<file path="src/rtl/timer_arbiter.sv">
// timer_arbiter: shares one countdown timer between N_REQ requesters.
// Round-robin pick in IDLE, program the timer in SET, skip one ARM cycle so a
// stale expiry flag is not mistaken for the new one, then wait for expiry or
// cancel. All outputs are decoded from registered state only.
//
// Handshake: req[i] is a level held by requester i until done[i] pulses;
// dropping req[i] while it owns the timer in WAIT cancels the grant without a
// done pulse. set_timer is a one-cycle strobe qualified by timer_set_val.
module timer_arbiter #(
   parameter int N_REQ = 4,
   parameter int WIDTH = 32
) (
   input  logic                   clk,
   input  logic                   rst,
   input  logic [N_REQ-1:0]       req,
   input  logic [N_REQ*WIDTH-1:0] req_delay,
   output logic [N_REQ-1:0]       grant,
   output logic [N_REQ-1:0]       done,
   output logic                   busy,
   output logic [WIDTH-1:0]       timer_set_val,
   output logic                   set_timer,
   input  logic                   timer_is_high
);

   localparam int IDX_W = (N_REQ > 1) ? $clog2(N_REQ) : 1;

   typedef enum logic [2:0] {
      S_IDLE,
      S_SET,
      S_ARM,
      S_WAIT,
      S_DONE
   } state_t;

   state_t             state_q, state_d;
   logic [IDX_W-1:0]   idx_q, idx_d;
   logic [IDX_W-1:0]   ptr_q, ptr_d;
   logic [WIDTH-1:0]   delay_q, delay_d;

   logic [WIDTH-1:0]   delay_arr [N_REQ];
   logic               found;
   logic [IDX_W-1:0]   pick;
   logic [IDX_W-1:0]   idx_next;

   // Unpack the flat delay bus into one word per requester.
   for (genvar g = 0; g < N_REQ; g++) begin : g_delay
      assign delay_arr[g] = req_delay[g*WIDTH +: WIDTH];
   end

   // Round-robin search: first requester at or after ptr, wrapping.
   always_comb begin
      int               cand;
      logic [IDX_W-1:0] cand_idx;
      found    = 1'b0;
      pick     = ptr_q;
      cand     = 0;
      cand_idx = '0;
      for (int k = 0; k < N_REQ; k++) begin
         cand = int'(ptr_q) + k;
         if (cand >= N_REQ) begin
            cand = cand - N_REQ;
         end
         cand_idx = IDX_W'(cand);
         if (!found && req[cand_idx]) begin
            found = 1'b1;
            pick  = cand_idx;
         end
      end
   end

   // Pointer value that follows the current owner (wraps to 0 at the end).
   assign idx_next = (idx_q == IDX_W'(N_REQ - 1)) ? '0 : idx_q + IDX_W'(1);

   // Next-state logic and registered-state output decode.
   always_comb begin
      state_d   = state_q;
      idx_d     = idx_q;
      ptr_d     = ptr_q;
      delay_d   = delay_q;
      grant     = '0;
      done      = '0;
      set_timer = 1'b0;
      busy      = (state_q != S_IDLE);

      if (state_q != S_IDLE) begin
         grant[idx_q] = 1'b1;
      end

      case (state_q)
         S_IDLE: begin
            if (found) begin
               idx_d   = pick;
               delay_d = delay_arr[pick];
               state_d = S_SET;
            end
         end
         S_SET: begin
            set_timer = 1'b1;
            state_d   = S_ARM;
         end
         S_ARM: begin
            // Expiry flag may still reflect the previous load; ignore it.
            state_d = S_WAIT;
         end
         S_WAIT: begin
            if (!req[idx_q]) begin
               ptr_d   = idx_next;
               state_d = S_IDLE;
            end else if (timer_is_high) begin
               state_d = S_DONE;
            end
         end
         S_DONE: begin
            done[idx_q] = 1'b1;
            ptr_d       = idx_next;
            state_d     = S_IDLE;
         end
         default: begin
            state_d = S_IDLE;
         end
      endcase
   end

   // delay_q only changes on the IDLE->SET edge, so it is held until next SET.
   assign timer_set_val = delay_q;

   // State registers with synchronous active-low reset.
   always_ff @(posedge clk) begin
      if (!rst) begin
         state_q <= S_IDLE;
         idx_q   <= '0;
         ptr_q   <= '0;
         delay_q <= '0;
      end else begin
         state_q <= state_d;
         idx_q   <= idx_d;
         ptr_q   <= ptr_d;
         delay_q <= delay_d;
      end
   end

endmodule

</file>
<file path="config.mk">
export PLATFORM = asap7
export DESIGN_NAME = timer_arbiter
export DESIGN_NICKNAME = d
export VERILOG_FILES = /design/src/rtl/timer_arbiter.sv
export SDC_FILE = /design/constraint.sdc
export NUM_CORES = 1
export LEC_CHECK = 0
export BUFFER_PORTS_ARGS = -buffer_cell BUFx2_ASAP7_75t_R
export CAP_MARGIN = 0
export CORE_MARGIN = 1
export CORE_UTILIZATION = 45
export CORNER = TC
export CTS_CLUSTER_SIZE = 8
export DETAILED_ROUTE_END_ITERATION = 6
export PLACE_DENSITY = 0.83
export SYNTH_ARGS = -nofsm -noshare
export SYNTH_HDL_FRONTEND = slang
export SYNTH_SLANG_ARGS = --single-unit
</file>
<file path="constraint.sdc">
# times in ps, capacitances in fF
create_clock -name clk -period 400 [get_ports clk]
set_clock_uncertainty 15 [all_clocks]
set_input_delay 20 -clock clk [delete_from_list [all_inputs] [get_ports clk]]
set_output_delay 20 -clock clk [all_outputs]
set_load 10 [all_outputs]
</file>
==> results of run 1 <==
[where the power goes]
group / internal [mW] / switching [mW] / total, mW
clock network: 0.0281 / 0.0372 / 0.0653
logic: 0.0997 / 0.126 / 0.226
registers: 0.141 / 0.00853 / 0.149
[final timing paths]
path | start | to | slack (ps) | cells past startpoint
min | req_delay[103] | timer_set_val[7]$_SDFFE_PN0P_ | 4 | 4
max reg2reg | ptr_q[1]$_SDFFE_PN0P_ | timer_set_val[29]$_SDFFE_PN0P_ | 69 | 7
min reg2reg | timer_set_val[10]$_SDFFE_PN0P_ | timer_set_val[10]$_SDFFE_PN0P_ | 54 | 2
max | ptr_q[1]$_SDFFE_PN0P_ | timer_set_val[29]$_SDFFE_PN0P_ | 69 | 7
[worst reg2reg max path, delay by kind of cell, from the launching register on]
| kind | cells | stage delay, ps |
|---|---|---|
| buffers and inverters | 2 | 51 |
| AOI/OAI and AO/OA | 4 | 128 |
| and+or+nand+nor | 1 | 54 |
| DFF | 1 | 83 |
[per-layer routing]
layer | vias to the layer above | share of wire
M1 | 1627 | -
M2 | 2021 | 0.32
M3 | 321 | 0.46
M4 | 111 | 0.12
M5 | 0 | 0.096
M6 | 0 | 0
M7 | - | 0
[per-stage QoR]
| stage | std cells | utilization | power (mW) | instance area [sq um] |
|---|---|---|---|---|
| 2_1_floorplan | 360 | - | 0.330 | 42.6 |
| 3_3_place_gp | 587 | 0.609 | 0.373 | 55.6 |
| 3_5_place_dp | 587 | 0.609 | 0.375 | 55.6 |
| 4_1_cts | 630 | 0.645 | 0.442 | 58.9 |
| 5_1_grt | 630 | 0.645 | 0.454 | 58.9 |
| 6_report | 630 | 0.645 | 0.441 | 58.9 |
[final cells by class]
| cell class | count | area share |
|---|---|---|
| Inverter | 44 | 0.0327 |
| Multi-Input combinational cell | 250 | 0.452 |
| Sequential cell | 39 | 0.193 |
| Timing Repair Buffer | 219 | 0.275 |
| Tap cell | 70 | 0.0347 |
| Clock buffer | 8 | 0.0121 |
[flip-flops by register name, summed over array words and instances (netlist names)]
name	cells
timer_set_val	32
state_q	3
idx_q	2
ptr_q	2
[cells in the final DEF (no fill, tap or decap), drive strengths merged, types with 2 or more instances in the layout]
cell    netlist  layout
AND2         98      98
AND3         10      10
AO21         37      37
AO221        33      33
AOI21         3       3
BUF          27     227
DFFHQN       39      39
INV          44      44
NAND2         7       7
NOR2          4       4
OA21         34      34
OA211         8       8
OAI21         2       2
OR2           2       2
OR3           4       4
OR4           3       3
[cells in the mapped netlist]
cell type / n
AND2x2: 70
AND2x4: 28
AND3x1: 10
AND4x1: 1
AO21x1: 37
AO221x1: 33
AO22x1: 1
AO32x1: 1
AOI21x1: 3
AOI221x1: 1
BUFx12f: 3
BUFx2: 20
BUFx3: 2
BUFx4f: 1
BUFx6f: 1
DFFHQNx1: 39
INVx1: 44
NAND2x1: 7
NOR2x1: 4
OA211x2: 8
OA21x2: 34
OAI21x1: 2
OR2x2: 2
OR3x1: 4
OR4x1: 3
XOR2x2: 1
[repair_timing]
item | in CTS | in global routing
hold buffers | 35 | 0
setup buffers | 0 | 0
endpoints found under the hold margin | 39 | 0
resized for setup | 0 | 0
[cells by family (layout without fill, tap and decap cells)]
logic type,count (synthesis),after routing,synth area share
xor gates and xnor gates,1,1,0.00376
DFF,39,39,0.267
and+or+nand+nor,129,129,0.305
AOI/OAI and AO/OA,120,120,0.317
buffers and inverters,71,271,0.108
==> flow_metrics.tcl, run 1 <==
set metrics [dict create \
    dieArea_sq_um 138 \
    start_kind "flip-flop" \
    yosysTopAreaCellShare 0.267 \
    cts_buffer_depth 2 \
    cpPeakStageDelay_ps 83 \
    p_leak_nw 55.2 \
    port-buffer-count 176 \
    area_growth_pct 38.2 \
    drive_above_1_share 0.663 \
    grt_pass1_wl_um 1740 \
    viasPerCell 6.48 \
    dpl_worst_slack_ps 81.9 \
    required_ps 437 \
    fmax_mhz 3020 \
    setup_ws_ps 69.4 \
    drt-total-wl_um 1120 \
    cp_top_family "compound AO/OA/AOI/OAI gates" \
    die_w_um 11.7 \
    cap_violations 0 \
    endpoint_kind "flip-flop" \
    h-tree-depth 2 \
    ys_types 26 \
    rsz0062_at_grt "false" \
    syn_nets 495 \
    vias 4080 \
    grt_pass1_vias 4038 \
    ant_nets 0 \
    slowest_stage "DFFHQNx1" \
    setup_viol 0 \
    fin_crit_sh 0.827 \
    synth_area_sq_um 42.6 \
    busiest_layer "M3" \
    core_sq_um 91.3 \
    cts_sinks 39 \
    critPathKind "flip-flop to flip-flop" \
    worstPathArrival_ps 367 \
    firstDrtPassIters 4 \
    syn-instance-count 360 \
    power_density_nw_per_um2 7480 \
    avgSynthCellArea_sq_um 0.118 \
    yosysWarnings 1 \
    min_path_type "input port to flip-flop" \
    cp_max_fo 40 \
    synth_area_leaders "DFFHQNx1 (27%), AND2x2 (14%), AO221x1 (11%)" \
    hold_ws_ps 4.03 \
    period_needed_ps 331 \
    seqCellArea_sq_um 11.4 \
    rows 35 \
    avgRoutedWirePerCell_um 1.77 \
    outcome "completed" \
    nFillCells 488 \
    clk_pin_slew_ps 36 \
    fin_setup_tns_ps 0 \
    layout.nets 694 \
    cts_root_buf "BUFx2" \
    multi_input_area_sq_um 26.6 \
    wl_m3_um 512 \
    grt_max_degree 55 \
    slew_headroom 0.683 \
    hpwl_um 856 \
    dieHeight_um 11.7 \
    gp_congestion 0.525 \
    ios 177 \
    tightest_slew_ps 101 \
    grt_use_m3 0.194 \
    crit_chain "INVx1, AO32x1, AO221x2, BUFx6f, AND2x4, OA21x2, AO221x1" \
    drv_slew 0 \
    start_util 0.466 \
    hold_viol 0 \
    synth_area_leader_cell "DFFHQNx1" \
    wl_m2_um 359 \
    cts_buffers 5 \
    tritoncts "done" \
    m4WireLength_um 135 \
    ir_worst_vdd_uv 2400 \
    m2_usage 0.190 \
    grt_overflow 0 \
    drt_iter0_markers 98 \
    grt_usage 0.0952 \
    ys_ff_latch 39 \
    yosysSeqAreaShare 0.267 \
    gr-usage-m4 0.0315 \
    drc 0 \
    clk_latency_ps 52 \
    antenna_cells 0 \
    path_buf_inv 2 \
]
Power figures use the tool's default switching activity.
==> inputs of run 2 (changes only) <==
--- a/config.mk
+++ b/config.mk
@@ -5,6 +5,7 @@
 export SDC_FILE = /design/constraint.sdc
 export NUM_CORES = 1
 export LEC_CHECK = 0
+export ABC_AREA = 1
 export BUFFER_PORTS_ARGS = -buffer_cell BUFx2_ASAP7_75t_R
 export CAP_MARGIN = 0
 export CORE_MARGIN = 1
@@ -12,7 +13,7 @@
 export CORNER = TC
 export CTS_CLUSTER_SIZE = 8
 export DETAILED_ROUTE_END_ITERATION = 6
-export PLACE_DENSITY = 0.83
+export PLACE_DENSITY = 0.81
 export SYNTH_ARGS = -nofsm -noshare
 export SYNTH_HDL_FRONTEND = slang
 export SYNTH_SLANG_ARGS = --single-unit
==> constraint.sdc (replaced) <==
# times in ps, capacitances in fF
create_clock -name clk -period 300 [get_ports clk]
set_clock_uncertainty 15 [all_clocks]
set_input_delay 15 -clock clk [delete_from_list [all_inputs] [get_ports clk]]
set_output_delay 15 -clock clk [all_outputs]
set_load 10 [all_outputs]
==> run 2 against run 1 <==
  * The flow now finishes with violations (negative setup slack)
  * Count of clock-buffer cells in the layout shrank 1
  * Setup slack lost 150 ps
  * Via count grew 74%
  * Worst hold slack lost 3.8 ps
  * Global-route usage grew 3.2 points
  * Final cell count grew 68%
  * Die area grew 36%
  * Utilization grew 12 points
  * Area after synthesis grew 44%
  * Sequential share of layout area shrank 8.1 points
  * Critical path type unchanged
==> flow_metrics.tcl, run 2 <==
set metrics [dict create \
    rsz0062_at_grt "true" \
    min_path_type "input port to flip-flop" \
    syn-instance-count 524 \
    synth_most_common_cell "OAI21x1" \
    cp-startpoint "ptr_q[0]$_SDFFE_PN0P_" \
    critPathKind "flip-flop to flip-flop" \
    synth_area_leaders "DFFHQNx1 (19%), OAI21x1 (15%), AOI21x1 (13%)" \
    start_util 0.466 \
    yosysWarnings 1 \
    clk_latency_ps 57 \
    synth_common_cells "OAI21x1 (77), AOI21x1 (69), INVx1 (48), NAND2x1 (48), AND3x1 (40)" \
    ir_worst_vdd_uv 7400 \
    rows 42 \
    hold_depth 6 \
    worstPathArrival_ps 417 \
    grt_max_degree 38 \
    cts_root_buf "BUFx4" \
    r2r-start "ptr_q[0]$_SDFFE_PN0P_" \
    yosysTopAreaCellShare 0.185 \
    cp_max_fo 21 \
    drc 0 \
    synth_area_sq_um 61.4 \
    tritoncts "done" \
    drt-total-wl_um 2230 \
    fin_cells 1057 \
    drv_slew 0 \
    drive_above_1_share 0.586 \
    start_kind "flip-flop" \
    avgRoutedWirePerCell_um 2.11 \
    m2_usage 0.251 \
    viasPerCell 6.70 \
    fmax_mhz 2640 \
    ant_nets 0 \
    ios 177 \
    slew_headroom 0.822 \
    synthFlopType "DFFHQNx1" \
    endpoint_kind "flip-flop" \
    hpwl_um 1270 \
    ys_types 30 \
    yosysSeqAreaShare 0.185 \
    antenna_cells 0 \
    gr-usage-m4 0.0401 \
    cap_violations 0 \
    min_to "timer_set_val[3]$_SDFFE_PN0P_" \
    violations "negative setup slack" \
    crit-reg2reg-capture "timer_set_val[12]$_SDFFE_PN0P_" \
    hold_ws_ps 0.215 \
    clk_pin_slew_ps 24 \
    tightest_slew_ps 56.9 \
    grt_use_m3 0.275 \
    setup_viol 36 \
    power_density_nw_per_um2 16800 \
    avgSynthCellArea_sq_um 0.117 \
    h-tree-depth 2 \
    period_needed_ps 378 \
    required_ps 338 \
    grt_usage 0.127 \
    syn_nets 659 \
    async_flop_share 0 \
    dieArea_sq_um 187 \
    setup_ws_ps -78.5 \
    drt_iter0_markers 104 \
    port-buffer-count 176 \
    ys_ff_latch 39 \
    largest_reg_flops 32 \
    core_sq_um 132 \
    cts_buffer_depth 2 \
    grt_overflow 0 \
    cts_sinks 39 \
    die_w_um 13.7 \
    cts_buffers 5 \
    area_growth_pct 64.5 \
    dpl.cell_count 797 \
    gp_congestion 0.570 \
    outcome "complete, but fails checks" \
    grt_pass1_vias 6615 \
    multi_input_area_sq_um 43.2 \
    worst-r2r-setup-slack_ps -78 \
    synth_area_leader_cell "DFFHQNx1" \
    p_leak_nw 92.6 \
    nFillCells 528 \
    r2r_cells 13 \
    worstHoldStart "req_delay[67]" \
    layout.nets 1107 \
    hold_viol 0 \
    busiest_layer "M3" \
    final_cell_mix "BUFx2 (403), OAI21x1 (77), AOI21x1 (69)" \
    fin_crit_sh 1.26 \
    firstDrtPassIters 4 \
    vias 7080 \
    seqCellArea_sq_um 11.4 \
    finalPower_mw 1.70 \
    grt_pass1_wl_um 3160 \
    dieHeight_um 13.7 \
    final_common_cell "BUFx2" \
]
==> run 2: layer usage <==
metal  vias up  wire length (um)  share of wire
M6           4                 1        0.00045
M1        2668                 -              -
M7           -                 4         0.0018
M5           4               142          0.064
M3         598              1150           0.52
M4         136               236           0.11
M2        3670               695           0.31
==> run 2: where the power goes <==
group / total (mW) / internal, mW / switching, mW
registers: 0.282 / 0.247 / 0.0353
clock network: 0.106 / 0.0516 / 0.0543
logic: 1.31 / 0.542 / 0.769
==> run 2: worst max-delay path, stage by stage, from the launching register on <==
cell,delay (ps)
DFFHQNx1,60
BUFx6f,27
XNOR2x2,36
OAI21x1,18
NAND2x2,21
NOR2x2,21
NAND3x2,26
BUFx3,27
NOR2x2,17
BUFx10,33
OAI21x1,23
NAND2x1,15
AOI21x1,15
AOI21x1,11
==> run 2: cell families (layout without fill, tap and decap cells) <==
kind of cell,count (synthesis),in the layout,synth area share
buffers and inverters,98,547,0.119
AOI/OAI and AO/OA,220,220,0.397
DFF,39,39,0.185
and+or+nand+nor,165,165,0.294
xor gates and xnor gates,2,2,0.00522
==> run 2: what timing repair did <==
item                                    in CTS  in global routing
pin swaps                                   10                 12
setup buffers                               13                  3
endpoints found under the setup margin      39                 36
endpoints found under the hold margin       39                 32
resized for setup                           39                  6
cloned                                       7                  3
hold buffers                               167                 60
==> run 2: final cells by class <==
class,instances,area share
clock inverters,1,0.000722
repair buffers,486,0.402
well taps,84,0.0243
multi-input cells,387,0.428
flip-flops and latches,39,0.113
inverters,53,0.0245
clock buffers,7,0.00823
==> run 2: stage by stage <==
step	TNS (ps)	utilization	area (sq um)	setup WS [ps]
floorplan	-2661	-	61.6	-78.3
detailed placement	-2345	0.597	78.6	-69.9
finish	-2481	0.767	101	-78.5
CTS	-2191	0.723	95.3	-67.7
global placement	-2154	0.597	78.6	-64.3
global route	-2859	0.767	101	-89.3
==> run 2: worst max path at each step <==
| stage | to | cells past startpoint |
|---|---|---|
| CTS | timer_set_val[27]$_SDFFE_PN0P_ | 12 |
| finish | timer_set_val[12]$_SDFFE_PN0P_ | 13 |
| detailed placement | timer_set_val[27]$_SDFFE_PN0P_ | 13 |
| floorplan | timer_set_val[1]$_SDFFE_PN0P_ | 13 |
| global route | timer_set_val[21]$_SDFFE_PN0P_ | 14 |
| global placement | timer_set_val[3]$_SDFFE_PN0P_ | 12 |
